[config.mk]
export PLATFORM = asap7
export DESIGN_NAME = mem_arbiter
export DESIGN_NICKNAME = d
export VERILOG_FILES = /design/src/rtl/lc3b_types.sv /design/src/rtl/arb_req_latch.sv /design/src/rtl/mem_arbiter.sv
export SDC_FILE = /design/constraint.sdc
export NUM_CORES = 1
export LEC_CHECK = 0
export ABC_CLOCK_PERIOD_IN_PS = 716
export BUFFER_PORTS_ARGS = -buffer_cell BUFx4_ASAP7_75t_R
export CORE_UTILIZATION = 50
export CORNER = TC
export CTS_BUF_LIST = BUFx8_ASAP7_75t_R
export CTS_CLUSTER_SIZE = 20
export DETAILED_ROUTE_END_ITERATION = 10
export GPL_TIMING_DRIVEN = 0
export PLACE_DENSITY = 0.82
export SYNTH_ARGS = -nofsm -noshare
export SYNTH_HDL_FRONTEND = slang
export SYNTH_SLANG_ARGS = --single-unit
[constraint.sdc]
# times in ps, capacitances in fF
create_clock -name clk -period 716 [get_ports clk]
set_input_delay 143.2 -clock clk [delete_from_list [all_inputs] [get_ports clk]]
set_output_delay 143.2 -clock clk [all_outputs]
set_load 1 [all_outputs]
[src/rtl/lc3b_types.sv]
// Shared types for the memory arbiter: data word, byte-write mask and the
// arbiter FSM state encoding.
package lc3b_types;

  typedef logic [15:0] lc3b_word;
  typedef logic [1:0]  lc3b_wmask;

  typedef enum logic [1:0] {
    IDLE    = 2'd0,
    SERVE_A = 2'd1,
    SERVE_B = 2'd2,
    DONE    = 2'd3
  } lc3b_arb_state;

  // Width of the port-A starvation counter (saturates at all-ones).
  localparam int STARVE_CNT_W = 3;

  // A port is requesting when either strobe is high.
  function automatic logic port_req(input logic rd, input logic wr);
    return rd | wr;
  endfunction

endpackage

[src/rtl/arb_req_latch.sv]
// One captured memory request. Loads on load_i; write wins over read, so a
// port asserting both strobes is stored as a pure write.
module arb_req_latch
  import lc3b_types::*;
(
  input  logic        clk,
  input  logic        reset_n,
  input  logic        load_i,
  input  logic        read_i,
  input  logic        write_i,
  input  logic [1:0]  wmask_i,
  input  logic [15:0] address_i,
  input  logic [15:0] wdata_i,
  output logic        read_o,
  output logic        write_o,
  output logic [1:0]  wmask_o,
  output logic [15:0] address_o,
  output logic [15:0] wdata_o
);

  logic      read_q;
  logic      write_q;
  lc3b_wmask wmask_q;
  lc3b_word  address_q;
  lc3b_word  wdata_q;

  // Capture the request fields on load; hold them otherwise.
  always_ff @(posedge clk) begin
    if (!reset_n) begin
      read_q    <= 1'b0;
      write_q   <= 1'b0;
      wmask_q   <= 2'b00;
      address_q <= 16'h0000;
      wdata_q   <= 16'h0000;
    end else if (load_i) begin
      read_q    <= read_i & ~write_i;
      write_q   <= write_i;
      wmask_q   <= wmask_i;
      address_q <= address_i;
      wdata_q   <= wdata_i;
    end else begin
      read_q    <= read_q;
      write_q   <= write_q;
      wmask_q   <= wmask_q;
      address_q <= address_q;
      wdata_q   <= wdata_q;
    end
  end

  assign read_o    = read_q;
  assign write_o   = write_q;
  assign wmask_o   = wmask_q;
  assign address_o = address_q;
  assign wdata_o   = wdata_q;

endmodule

[src/rtl/mem_arbiter.sv]
// Two-port (instruction A / data B) arbiter onto one unified memory.
// B wins ties. Optional build macro ARB_STARVE_GUARD_EN adds a counter that
// forces a pending A request through after STARVE_LIMIT contested B grants.
module mem_arbiter
  import lc3b_types::*;
#(
  parameter int STARVE_LIMIT = 4
) (
  input  logic        clk,
  input  logic        reset_n,
  input  logic        mem_read_a,
  input  logic        mem_write_a,
  input  logic [1:0]  mem_wmask_a,
  input  logic [15:0] mem_address_a,
  input  logic [15:0] mem_wdata_a,
  output logic        mem_resp_a,
  output logic [15:0] mem_rdata_a,
  input  logic        mem_read_b,
  input  logic        mem_write_b,
  input  logic [1:0]  mem_wmask_b,
  input  logic [15:0] mem_address_b,
  input  logic [15:0] mem_wdata_b,
  output logic        mem_resp_b,
  output logic [15:0] mem_rdata_b,
  output logic        pmem_read,
  output logic        pmem_write,
  output logic [1:0]  pmem_wmask,
  output logic [15:0] pmem_address,
  output logic [15:0] pmem_wdata,
  input  logic        pmem_resp,
  input  logic [15:0] pmem_rdata
);

  lc3b_arb_state state_q, state_d;
  logic          req_a_s, req_b_s, force_a_s;
  logic          load_a_s, load_b_s;
  logic          sel_b_q;

  logic      a_read_s, a_write_s, b_read_s, b_write_s;
  lc3b_wmask a_wmask_s, b_wmask_s;
  lc3b_word  a_address_s, a_wdata_s, b_address_s, b_wdata_s;

  assign req_a_s  = port_req(mem_read_a, mem_write_a);
  assign req_b_s  = port_req(mem_read_b, mem_write_b);
  assign load_a_s = (state_q == IDLE) && (state_d == SERVE_A);
  assign load_b_s = (state_q == IDLE) && (state_d == SERVE_B);

  arb_req_latch u_latch_a (
    .clk(clk), .reset_n(reset_n), .load_i(load_a_s),
    .read_i(mem_read_a), .write_i(mem_write_a), .wmask_i(mem_wmask_a),
    .address_i(mem_address_a), .wdata_i(mem_wdata_a),
    .read_o(a_read_s), .write_o(a_write_s), .wmask_o(a_wmask_s),
    .address_o(a_address_s), .wdata_o(a_wdata_s)
  );

  arb_req_latch u_latch_b (
    .clk(clk), .reset_n(reset_n), .load_i(load_b_s),
    .read_i(mem_read_b), .write_i(mem_write_b), .wmask_i(mem_wmask_b),
    .address_i(mem_address_b), .wdata_i(mem_wdata_b),
    .read_o(b_read_s), .write_o(b_write_s), .wmask_o(b_wmask_s),
    .address_o(b_address_s), .wdata_o(b_wdata_s)
  );

`ifdef ARB_STARVE_GUARD_EN
  logic [STARVE_CNT_W-1:0] starve_cnt_q, starve_cnt_d;

  // Count B grants taken while A was waiting; an A grant clears the count.
  always_comb begin
    starve_cnt_d = starve_cnt_q;
    if (load_a_s) begin
      starve_cnt_d = 3'd0;
    end else if (load_b_s && req_a_s && (starve_cnt_q != 3'd7)) begin
      starve_cnt_d = starve_cnt_q + 3'd1;
    end else begin
      starve_cnt_d = starve_cnt_q;
    end
  end

  // Starvation counter register.
  always_ff @(posedge clk) begin
    if (!reset_n) begin
      starve_cnt_q <= 3'd0;
    end else begin
      starve_cnt_q <= starve_cnt_d;
    end
  end

  assign force_a_s = req_a_s && ($signed({29'd0, starve_cnt_q}) >= STARVE_LIMIT);
`else
  assign force_a_s = 1'b0;
`endif

  // FSM state register.
  always_ff @(posedge clk) begin
    if (!reset_n) begin
      state_q <= IDLE;
    end else begin
      state_q <= state_d;
    end
  end

  // Remember which latch fed the bus last so address/wdata hold when idle.
  always_ff @(posedge clk) begin
    if (!reset_n) begin
      sel_b_q <= 1'b0;
    end else if (load_b_s) begin
      sel_b_q <= 1'b1;
    end else if (load_a_s) begin
      sel_b_q <= 1'b0;
    end else begin
      sel_b_q <= sel_b_q;
    end
  end

  // Next-state logic: B wins ties unless A is being forced through.
  always_comb begin
    state_d = state_q;
    case (state_q)
      IDLE: begin
        if (req_b_s && !force_a_s) begin
          state_d = SERVE_B;
        end else if (req_a_s) begin
          state_d = SERVE_A;
        end else begin
          state_d = IDLE;
        end
      end
      SERVE_A: begin
        if (pmem_resp) state_d = DONE;
        else           state_d = SERVE_A;
      end
      SERVE_B: begin
        if (pmem_resp) state_d = DONE;
        else           state_d = SERVE_B;
      end
      DONE:    state_d = IDLE;
      default: state_d = IDLE;
    endcase
  end

  // Output logic: strobes only while serving; fields come from the latches.
  always_comb begin
    pmem_read    = 1'b0;
    pmem_write   = 1'b0;
    pmem_wmask   = 2'b00;
    pmem_address = sel_b_q ? b_address_s : a_address_s;
    pmem_wdata   = sel_b_q ? b_wdata_s   : a_wdata_s;
    case (state_q)
      SERVE_A: begin
        pmem_read    = a_read_s;
        pmem_write   = a_write_s;
        pmem_wmask   = a_wmask_s;
        pmem_address = a_address_s;
        pmem_wdata   = a_wdata_s;
      end
      SERVE_B: begin
        pmem_read    = b_read_s;
        pmem_write   = b_write_s;
        pmem_wmask   = b_wmask_s;
        pmem_address = b_address_s;
        pmem_wdata   = b_wdata_s;
      end
      default: begin
        pmem_read  = 1'b0;
        pmem_write = 1'b0;
        pmem_wmask = 2'b00;
      end
    endcase
  end

  assign mem_resp_a  = pmem_resp & (state_q == SERVE_A);
  assign mem_resp_b  = pmem_resp & (state_q == SERVE_B);
  assign mem_rdata_a = pmem_rdata;
  assign mem_rdata_b = pmem_rdata;

endmodule
* Word level (Yosys, flattened, before mapping)
Index checks and enable logic that the tools add are counted.
** Word-level totals
- Bits in registers :: 75
- Memories kept :: 0
- Latch bits :: 0
- Bits in read-only memories :: 0
- Memory bits (writable) :: 0
** Operators by class
- $mul :: 0
- Div/mod/pow operators :: 0
- Equality and inequality tests :: 5
- Multiplexer cells :: 14
- Add/sub/neg operators :: 0
- Bitwise gates (word level) :: 8
- $lt $le $gt $ge :: 0
- Reduce and logical (&&, ||, !) cells :: 4
- Shifts and indexed selects :: 0
** Operator list (count)
- $pmux W16 S2 :: 2
- $mux W16 :: 2
- $pmux W2 S4 :: 1
- $eq A2 B2 Y1 const B :: 3
- $and A1 B1 Y1 :: 4
- $eq A2 B1 Y1 const B :: 2
- $mux W1 :: 4
- $mux W2 :: 2
- $pmux W1 S2 :: 2
- $pmux W2 S2 :: 1
- $logic_and A1 B1 Y1 :: 2
- $logic_not A2 Y1 :: 1
- $not A1 Y1 :: 2
- $or A1 B1 Y1 :: 2
- $reduce_bool A2 Y1 :: 1

* Logic depth before layout (Yosys ltp)
Gate-level depths: netlist of the first run.
- Depth after elaboration :: 8
- Depth in mapped cells :: 7
- Gate-level depth less buffers :: 4

* Cells and area by module
Synthesis of the first run repeated with hierarchy kept, for this count alone.
** Second synthesis, totals
- Cells, all modules :: 516
- Area, all modules :: 59.661 um2
** By module, submodules not included
- arb_req_latch :: times used 2, area an instance 23.678 um2, cells each 193, seq. area each 10.498 um2
- mem_arbiter :: times used 1, area an instance 12.306 um2, cells each 130, seq. area each 0.875 um2

* Worst setup path before layout of the first run
OpenSTA, ideal clock, no wires.
- Kind :: register -> output
- From :: register state_q[1]
- To :: output port pmem_address[0]
- Data required time :: 572.8 ps
- Path buffers :: 2
- Cell stages (with the launch flop) :: 7
- Path slack :: 370.9 ps
- Arrival :: 201.9 ps
- Cells stage by stage :: DFFHQNx1 -> BUFx3 -> INVx2 -> NAND2x1 -> AOI21x1 -> BUFx3 -> AOI21x1
** On the way
- Word-level cells in the longest chain between the ends :: 2
- Elaborated cells between the ends (all ways) :: 3
- Those cells by class :: 2 x eq/ne; 1 x mux
** Ends and longest elaborated chain
- from (decl) :: line mem_arbiter.sv:34 : lc3b_arb_state state_q, state_d;
- from (signal assigned) :: line mem_arbiter.sv:98 : state_q <= state_d;
- $eq A2 B2 Y1 / $eq A2 B1 Y1 (equally long branches) :: line mem_arbiter.sv:148 : case (state_q)
- $pmux W16 S2 * :: line mem_arbiter.sv:148
- to (decl) :: line mem_arbiter.sv:28 : output logic [15:0] pmem_address,
Mark *: on every way between the ends. The rest lies on a longest branch, timed or not.

* Final worst setup path of the first run
- From :: register state_q[1]
- To :: output port pmem_wdata[2]
** On the way
- Word-level cells in the longest chain between the ends :: 2
- Elaborated cells between the ends (all ways) :: 3
- Those cells by class :: 2 x eq/ne; 1 x mux
** Ends and longest elaborated chain
- $eq A2 B2 Y1 / $eq A2 B1 Y1 (equally long branches) :: line mem_arbiter.sv:148
- $pmux W16 S2 * :: line mem_arbiter.sv:148
- to (decl) :: line mem_arbiter.sv:29 : output logic [15:0] pmem_wdata,
Marks and branches as above.

==> results.md, run 1 <==
- Worst Setup End Kind: primary output
- Largest net degree at the start of global routing: 13
- CTS resizes: 0
- Fmax achieved: 2220 MHz
- Fin. Hold Viols: 0
- CTS tree: done
- Die H: 12.1 um
- M4 routed WL: 121 um
- Core area: 101 um2
- Most frequent cells in the layout: BUFx4 (143), DFFHQNx1 (75), NAND2x1 (73)
- Total global routing overflow: 0
- Peak supply drop: 1930 uV
- Mapped Area: 51.5 um2
- # H-tree levels: 3
- Design area: 70.6 um2
- Dpl hpwl: 940 um
- Final Core Density: 70.0%
- CP max stage delay: 51 ps
- Worst Tran Pin Value: 77.9 ps
- Slew Limit Headroom: 75.6%
- Worst Skew: 3.16 ps
- WL/cell: 1.91 um
- # placed instances: 593
- Share of layout cells above drive strength 1: 62.6%
- CTS Sinks: 75
- Setup_tns: 0 ps
- Wl on M2: 445 um
- Worst-path maximum fanout: 10
- Fill cell total of the finished layout: 558
- TritonCTS Buffers: 9
- Register area share after synthesis: 42.5%
- Req. time, crit path: 573 ps
- Status: finished clean
- Non-Filler Instances: 609
- Effective utilization at floorplan: 51.1%
- Setup Fix Bufs, Post-CTS: 0
- Hold crit path type: register to register
- Hold Slack: 61.9 ps
- Period utilisation layout: 62.9%
- Dpl cell area: 68.3 um2
- Die area: 148 um2
- Worst-path clk slew: 16 ps
- Root Driver: BUFx8
- Total GRT Usage: 9.71%
- ANT nets after route: 0
- Final WL: 1170 um
- Number of diodes: 0
- Setup CP Type: register to primary output
- Max-slew violations: 0
- Pleak: 64.8 nW
- Layout area overhead: 37.1%
- Number of global-route vias before repair: 3965
- Slowest CP cell: DFFHQNx1
- 1st-pass router iterations: 3
- Hold_buf cts: 0
- Die Span X: 12.1 um
- Post-Syn Area per Cell: 0.137 um2
- Synth cell types: 22
- DR vias: 3982
- RSZ-0062 raised after global routing: no
- CP cell instances: BUFx3 -> INVx2 -> NAND2x1 -> AOI21x1 -> BUFx3 -> AOI21x1 -> BUFx4
- Buffers on Ports: 143
- Pwr Density: 5810 nW/um2
- Mapped Cells: 376
- Ys Warns: 1
- Flip-flop and latch count after synthesis: 75
- Max_cap viols: 0
- Routed wl M3: 517 um
- # IOs: 161
- CP startpoint kind: register
- First-pass GRT wire length: 1880 um
- GP Congestion: 0.526
- Row count: 37
- Post-synth net total: 467
- Final worst path period need: 451 ps
- Most common cell after layout, fill and taps aside: BUFx4
- Post-DR vias/cell: 6.54
- Initial drt markers: 70
- Finish-stage setup viols: 0
- Worst skew pair latency: 53 ps
- Critical Path AT: 307 ps
- DRC Markers: 0
- NumNets Final: 621
- Maximum buffer depth of the clock tree: 2
[cell usage after synthesis (all sizes together)]
master,n,share of area [%]
BUF,62,10
AND2,36,6.1
NAND2,74,13
OA211,70,16
INV,4,0.37
AOI211,1,0.34
DFFHQN,75,42
OA21,4,0.79
AND3,4,0.68
AOI21,34,7.7
OAI22,4,1.1
NOR2,4,0.68
MAJ,1,0.25
OR4,1,0.20
OR3,1,0.17
OR2,1,0.17
[sequential cells by signal, indices dropped and copies added (netlist names), 2 cells and up]
signal / flops
u_latch_b.wmask_o: 2
u_latch_a.wmask_o: 2
state_q: 2
u_latch_a.address_o: 16
u_latch_a.wdata_o: 16
u_latch_b.wdata_o: 16
u_latch_b.address_o: 16
[worst max-delay path, delay by kind of cell, from the launching register on]
kind,cells,cell delay (ps)
buf+inv,4,105
compound gates,2,51
flops,1,51
simple gates,1,42
[per-stage QoR]
stage	setup slack, ps	power [mW]
floorplan	371	0.256
global placement	327	0.311
detailed placement	326	0.312
CTS	266	0.412
global route	253	0.423
finish	265	0.410
[final cells by class]
type	instances	area (um2)	area share [%]
Multi-Input combinational cell	235	24.1	34.1
Sequential cell	75	21.9	31.0
Timing Repair Buffer	143	14.6	20.7
Buffer	62	5.37	7.60
Tap cell	74	2.16	3.05
Clock buffer	12	2.10	2.97
Clock inverter	4	0.277	0.392
Inverter	4	0.190	0.268
[power by group]
group          internal, mW  switching (mW)
Clock                0.0585          0.0443
Combinational        0.0875          0.0618
Sequential            0.146          0.0115
[path summary, 6_finish.rpt]
kind                     from              endpoint  slack [ps]  cells after the start
max                state_q[1]         pmem_wdata[2]         265                      7
min          u_latch_a.read_o      u_latch_a.read_o          62                      1
max reg2reg        state_q[0]  u_latch_a.wmask_o[0]         462                      6
min reg2reg  u_latch_a.read_o      u_latch_a.read_o          62                      1
[metal layers]
metal | track usage [%] | vias up | part of all wire, %
M5 | 4.56 | 0 | 7.0
M1 | - | 1569 | -
M2 | 21.9 | 2046 | 38
M3 | 17.8 | 271 | 44
M7 | 0 | - | 0
M4 | 3.74 | 96 | 10
M6 | 0 | 0 | 0
[cells by family (layout without fill, tap and decap cells)]
kind of cell	after synthesis	in the layout	share of synthesized area (%)
compound gates	113	113	25.8
buf+inv	66	225	10.8
flops	75	75	42.5
simple gates	121	121	20.7
fa+ha+maj	1	1	0.255
No activity file was read; power rests on OpenSTA's default activity.
==> inputs of run 2 (changes only) <==
--- a/config.mk
+++ b/config.mk
@@ -5,7 +5,8 @@
 export SDC_FILE = /design/constraint.sdc
 export NUM_CORES = 1
 export LEC_CHECK = 0
-export ABC_CLOCK_PERIOD_IN_PS = 716
+export ABC_AREA = 1
+export ABC_CLOCK_PERIOD_IN_PS = 440
 export BUFFER_PORTS_ARGS = -buffer_cell BUFx4_ASAP7_75t_R
 export CORE_UTILIZATION = 50
 export CORNER = TC
@@ -13,7 +14,7 @@
 export CTS_CLUSTER_SIZE = 20
 export DETAILED_ROUTE_END_ITERATION = 10
 export GPL_TIMING_DRIVEN = 0
-export PLACE_DENSITY = 0.82
+export PLACE_DENSITY = 0.79
 export SYNTH_ARGS = -nofsm -noshare
 export SYNTH_HDL_FRONTEND = slang
 export SYNTH_SLANG_ARGS = --single-unit
==> constraint.sdc (replaced) <==
# times in ps, capacitances in fF
create_clock -name clk -period 440 [get_ports clk]
set_input_delay 88 -clock clk [delete_from_list [all_inputs] [get_ports clk]]
set_output_delay 88 -clock clk [all_outputs]
set_load 1 [all_outputs]
==> results.md, run 2 <==
- Initial drt markers: 34 (-51%)
- Post-Syn Area per Cell: 0.132 um2 (-3.5%)
- Layout area overhead: 29.0%
- Row count: 42 (+14%)
- CP max stage delay: 73 ps (+22 ps)
- Primary FF master, synth: DFFHQNx1
- Worst Tran Pin Value: 66.3 ps (-11.6 ps)
- Die H: 13.5 um (+11%)
- Worst Setup End Kind: primary output
- CTS tree: done
- Mapped Area: 66.1 um2 (+28%)
- Number of global-route vias before repair: 4659 (+18%)
- Post-synth top area cell: DFFHQNx1
- Most common cell after layout, fill and taps aside: BUFx4
- First-pass GRT wire length: 2220 um (+18%)
- CP cell instances: INVx2 -> NOR2x1 -> BUFx3 -> BUFx2 -> OA21x2 -> NOR2x2 -> BUFx4
- Root Driver: BUFx8
- Largest net degree at the start of global routing: 12 (-1)
- NumNets Final: 745 (+20%)
- Hold_buf cts: 0 (unchanged)
- Mapped Cells: 500 (+33%)
- TritonCTS Buffers: 9 (unchanged)
- Max_cap viols: 0 (unchanged)
- Fin. Hold Viols: 0 (unchanged)
- GP Congestion: 0.563 (+7.1%)
- Top cell type's share of synthesized area: 33.1% (-9.4 points)
- Fmax achieved: 2590 MHz
- Flip-flop and latch count after synthesis: 75 (unchanged)
- Worst-path maximum fanout: 10 (unchanged)
- Worst Skew: 2.50 ps (-0.661 ps)
- Setup_tns: 0 ps (unchanged)
- 1st-pass router iterations: 4 (+1)
- Worst skew pair latency: 53 ps (about the same)
- CP bufs+invs: 4 (unchanged)
- R2r startpoint: state_q[1]
- Pwr Density: 8210 nW/um2 (+41%)
- Slew Limit Headroom: 79.3% (+3.6 points)
- Crit path max-delay family: buffers and inverters
- Fill cell total of the finished layout: 688 (+23%)
- Effective utilization at floorplan: 50.9% (-0.15 points)
- Synth cell count leaders: DFFHQNx1 (75), AOI21x1 (71), OAI21x1 (70), OA21x2 (67), BUFx2 (54)
- Worst-path clk slew: 15 ps (about the same)
- WHS Path Cells: 1 (unchanged)
- Dpl hpwl: 1180 um (+25%)
- Setup Fix Bufs, Post-CTS: 0 (unchanged)
- Total GRT Usage: 9.66% (-0.053 points)
- Finish-stage setup viols: 0 (unchanged)
- Hold crit path type: register to register
- Total global routing overflow: 0 (unchanged)
- Multi-input combinational cell area: 35.3 um2 (+47%)
- Register area share after synthesis: 33.1% (-9.4 points)
- Final WL: 1380 um (+19%)
- FF+latch area: 21.9 um2 (unchanged)
- Slowest CP cell: DFFHQNx1
- Max-slew violations: 0 (unchanged)
- Post-synth net total: 591 (+27%)
- DRC Markers: 0 (unchanged)
- CP Launch Point: state_q[1]
- Post-DR vias/cell: 6.48 (-0.90%)
- CTS Sinks: 75 (unchanged)
- WL/cell: 1.86 um (-2.6%)
- R2R setup slack: 208 ps (-254 ps)
- Pleak: 75.7 nW (+17%)
- Die Span X: 13.5 um (+11%)
- Status: finished clean
- Most instantiated library cell after synthesis: DFFHQNx1
- FF-to-FF path depth: 7 (+1)
- Final worst path period need: 386 ps
- DR vias: 4808 (+21%)
- Req. time, crit path: 352 ps (-221 ps)
- CP startpoint kind: register
- Design area: 85.3 um2 (+21%)
- Hold Slack: 52.6 ps (-9.30 ps)
- RSZ-0062 raised after global routing: no
- Buffers on Ports: 143 (unchanged)
- Total power: 0.700 mW (+71%)
- Period utilisation layout: 87.8%
- # H-tree levels: 3 (unchanged)
- Die area: 182 um2 (+23%)
- Dpl cell area: 83.1 um2 (+22%)
- # IOs: 161 (unchanged)
- Maximum buffer depth of the clock tree: 2 (unchanged)
- Number of diodes: 0 (unchanged)
- Ys Warns: 1 (unchanged)
- ANT nets after route: 0 (unchanged)
- CTS resizes: 0 (unchanged)
- Hold Path Origin: u_latch_b.address_o[10]
- Peak supply drop: 2610 uV (+35%)
- Synth async-reset ratio: 0% (unchanged)
- Synth cell types: 21 (-4.5%)
- Largest cells by area after synthesis: DFFHQNx1 (33%), AOI21x1 (13%), OAI21x1 (12%)
- Setup CP Type: register to primary output
- Critical R2R Capture: u_latch_a.wdata_o[13]
- Hold Path End: u_latch_b.address_o[10]
- Core area: 130 um2 (+29%)
- Critical Path AT: 298 ps (-9 ps)
- Share of layout cells above drive strength 1: 49.2% (-13 points)
- Most frequent cells in the layout: BUFx4 (143), DFFHQNx1 (75), AOI21x1 (71)
-- run 2: cell count changes after synthesis, moves of 36 or more --
cell and delta:
OA211x2 -70, OAI21x1 +70, NAND2x1 -69, OA21x2 +63, INVx1 +41, AOI21x1 +37
AND2x2 -36
-- run 2: metrics by stage --
step | utilization (%) | std cells | setup WS (ps)
floorplan | - | 500 | 150
global placement | 64.0 | 727 | 114
detailed placement | 64.0 | 727 | 114
CTS | 65.7 | 742 | 54.0
global route | 65.7 | 742 | 43.0
finish | 65.7 | 742 | 53.9
-- run 2: kinds of logic (layout without fill, tap and decap cells) --
logic type	count (synthesis)	in the layout	synth area share (%)
simple gates	85	85	16.9
flops	75	75	33.1
buf+inv	124	282	13.5
compound gates	216	216	36.6
-- run 2: worst register-to-register path, stage delays in order, from the launching register on --
cell      delay, ps
DFFHQNx1         71
NAND2x2          36
INVx3            18
NAND2x2          18
BUFx12f          24
BUFx12f          23
OAI21x1          15
AOI21x1          14
-- run 2: how the worst max path moves through the flow --
stage          cells after the start          endpoint
2_1_floorplan                      6   pmem_address[0]
3_3_place_gp                       7   pmem_address[5]
3_5_place_dp                       7   pmem_address[3]
4_1_cts                            7   pmem_address[3]
5_1_grt                            7   pmem_address[3]
6_report                           7  pmem_address[11]
-- run 2: report_power, final --
group | switching, mW | internal, mW | total, mW
sequential | 0.0154 | 0.234 | 0.249
clock | 0.0688 | 0.0867 | 0.155
combinational | 0.140 | 0.156 | 0.296
total | 0.224 | 0.476 | 0.700
-- run 2: per-layer routing --
layer	global-route usage [%]	routed length, um	vias up
M6	0	0	0
M2	21.7	531	2472
M7	0	0	-
M5	4.57	93	0
M3	18.0	629	299
M4	3.31	128	94
M1	-	-	1943
-- run 2: final cells by class --
class                      count  area share (%)
buffer                        74            7.76
clock buffer                  11            2.26
clock inverter                 4           0.256
inverter                      50            2.70
multi-input combinational    301            41.4
sequential                    75            25.6
tap                           84            2.87
timing repair buffer         143            17.1
==> inputs of run 3 (changes only) <==
--- a/config.mk
+++ b/config.mk
@@ -8,13 +8,14 @@
 export ABC_AREA = 1
 export ABC_CLOCK_PERIOD_IN_PS = 440
 export BUFFER_PORTS_ARGS = -buffer_cell BUFx4_ASAP7_75t_R
-export CORE_UTILIZATION = 50
+export CORE_UTILIZATION = 54
 export CORNER = TC
 export CTS_BUF_LIST = BUFx8_ASAP7_75t_R
 export CTS_CLUSTER_SIZE = 20
 export DETAILED_ROUTE_END_ITERATION = 10
 export GPL_TIMING_DRIVEN = 0
-export PLACE_DENSITY = 0.79
+export PLACE_DENSITY = 0.91
 export SYNTH_ARGS = -nofsm -noshare
 export SYNTH_HDL_FRONTEND = slang
 export SYNTH_SLANG_ARGS = --single-unit
+export TNS_END_PERCENT = 5
==> results.md, run 3 (synthesis gave the netlist of run 2 again) <==
- Status: finished clean
- Setup Fix Bufs, Post-CTS: 0 (unchanged)
- Setup_tns: 0 ps (unchanged)
- Fill cell total of the finished layout: 587 (-15%)
- Hold crit path type: register to register
- Max_cap viols: 0 (unchanged)
- Wl on M2: 509 um (-4.1%)
- Pwr Density: 8160 nW/um2 (-0.57%)
- Design area: 85.0 um2 (-0.32%)
- Non-Filler Instances: 737 (-0.67%)
- DRC Markers: 0 (unchanged)
- Slew Limit Headroom: 78.2% (-1.1 points)
- Root Driver: BUFx8
- Setup CP Type: register to primary output
- Total GRT Usage: 10.4% (+0.75 points)
- CP max stage delay: 73 ps (about the same)
- Number of diodes: 0 (unchanged)
- Worst Tran Pin Value: 69.9 ps (+3.54 ps)
- TritonCTS Buffers: 9 (unchanged)
- # H-tree levels: 3 (unchanged)
- # placed instances: 723 (-0.55%)
- Total global routing overflow: 0 (unchanged)
- Crit-path most repeated cell: NOR2x1
- Final worst path period need: 389 ps (+3.33 ps)
- Fin. Hold Viols: 0 (unchanged)
- WL/cell: 1.92 um (+3.2%)
- Dpl hpwl: 1210 um (+3.2%)
- Final WL: 1420 um (+2.5%)
- Initial drt markers: 60 (+76%)
- Most common cell after layout, fill and taps aside: BUFx4
- GP Congestion: 0.582 (+3.4%)
- M4 routed WL: 150 um (+17%)
- Period utilisation layout: 88.5% (+0.76 points)
- Die Span X: 13.1 um (-3.2%)
- Worst Setup End Kind: primary output
- Crit path max-delay family: buffers and inverters
- ANT nets after route: 0 (unchanged)
- First-pass GRT wire length: 2260 um (+1.5%)
- CP bufs+invs: 3 (-1)
- Most frequent cells in the layout: BUFx4 (143), DFFHQNx1 (75), AOI21x1 (71)
- Worst-path maximum fanout: 10 (unchanged)
- Routed wl M3: 676 um (+7.5%)
- CTS Sinks: 75 (unchanged)
- Layout area overhead: 28.6%
- Worst skew pair latency: 52 ps (about the same)
- Pleak: 75.5 nW (-0.28%)
- Effective utilization at floorplan: 55.6% (+4.6 points)
- Fmax achieved: 2570 MHz (-0.86%)
- Slowest CP cell: DFFHQNx1
- Die H: 13.1 um (-3.2%)
- CP cell instances: INVx2 -> NOR2x1 -> NOR2x1 -> BUFx2 -> OA21x2 -> NOR2x2 -> BUFx4
- CP startpoint kind: register
- Max-slew violations: 0 (unchanged)
- # IOs: 161 (unchanged)
- CTS tree: done
- Hold_buf cts: 0 (unchanged)
- Number of global-route vias before repair: 4696 (+0.79%)
- Largest net degree at the start of global routing: 12 (unchanged)
- Req. time, crit path: 352 ps (about the same)
- Core area: 119 um2 (-8.4%)
- Worst Skew: 2.12 ps (-0.372 ps)
- DR vias: 4859 (+1.1%)
- Peak supply drop: 4720 uV (+81%)
- RSZ-0062 raised after global routing: no
- NumNets Final: 745 (unchanged)
- Critical Path AT: 301 ps (+3 ps)
- Post-DR vias/cell: 6.59 (+1.7%)
- Share of layout cells above drive strength 1: 49.3% (+0.075 points)
- Maximum buffer depth of the clock tree: 2 (unchanged)
- Row count: 40 (-4.8%)
- 1st-pass router iterations: 4 (unchanged)
- Buffers on Ports: 143 (unchanged)
- Finish-stage setup viols: 0 (unchanged)
- CTS resizes: 0 (unchanged)
- Worst-path clk slew: 15 ps (about the same)
- Dpl cell area: 83.0 um2 (-0.14%)
- Die area: 171 um2 (-6.3%)
[run 3: cell types whose count changed in the layout (fill, tap and decap cells not counted)]
| cell | before | now |
|---|---|---|
| INVx1 | 46 | 45 |
| INVx2 | 5 | 6 |
| BUFx8 | 11 | 10 |
[run 3: per-stage QoR]
step	setup slack (ps)	util (%)	hold slack [ps]	power, mW
after global placement	115	69.8	52.3	0.549
after detailed placement	111	69.8	53.1	0.552
after CTS	51.1	71.4	53.3	0.695
final	50.6	71.4	52.9	0.694
after floorplan	150	-	51.3	0.458
after global routing	37.9	71.4	54.7	0.714
[run 3: routing by layer]
layer | GRT usage (%) | part of all wire (%) | vias up
M1 | - | - | 1942
M2 | 23.1 | 36 | 2522
M3 | 20.5 | 48 | 296
M4 | 3.24 | 11 | 99
M5 | 4.06 | 5.6 | 0
M6 | 0 | 0 | 0
M7 | 0 | 0 | -
[run 3: worst paths after layout]
path,start,end,slack [ps],cells past startpoint
worst min register to register,u_latch_b.address_o[8],u_latch_b.address_o[8],53,1
worst min-delay path,u_latch_b.address_o[8],u_latch_b.address_o[8],53,1
worst max register to register,state_q[1],u_latch_a.wdata_o[7],206,7
worst max-delay path,state_q[0],pmem_address[8],51,7
[run 3: worst reg2reg max path, delay by kind of cell, from the launching register on]
family	cells	stage delay, ps
simple gates	2	55
compound gates	2	28
buf+inv	3	67
flops	1	72
[run 3: area by class of cell]
cell class	instances	area, um2	area share, %
plain buffers	74	6.62	7.79
flip-flops and latches	75	21.9	25.7
clock buffers	10	1.75	2.06
repair buffers	143	14.6	17.2
multi-input cells	301	35.3	41.5
well taps	80	2.33	2.74
inverters	50	2.30	2.71
clock inverters	4	0.233	0.274
[run 3: power by group]
part,internal [mW],leakage [nW],switching (mW)
clock,0.0794,2.59,0.0686
sequential,0.234,16.8,0.0158
combinational,0.156,56.1,0.141
total,0.469,75.5,0.225
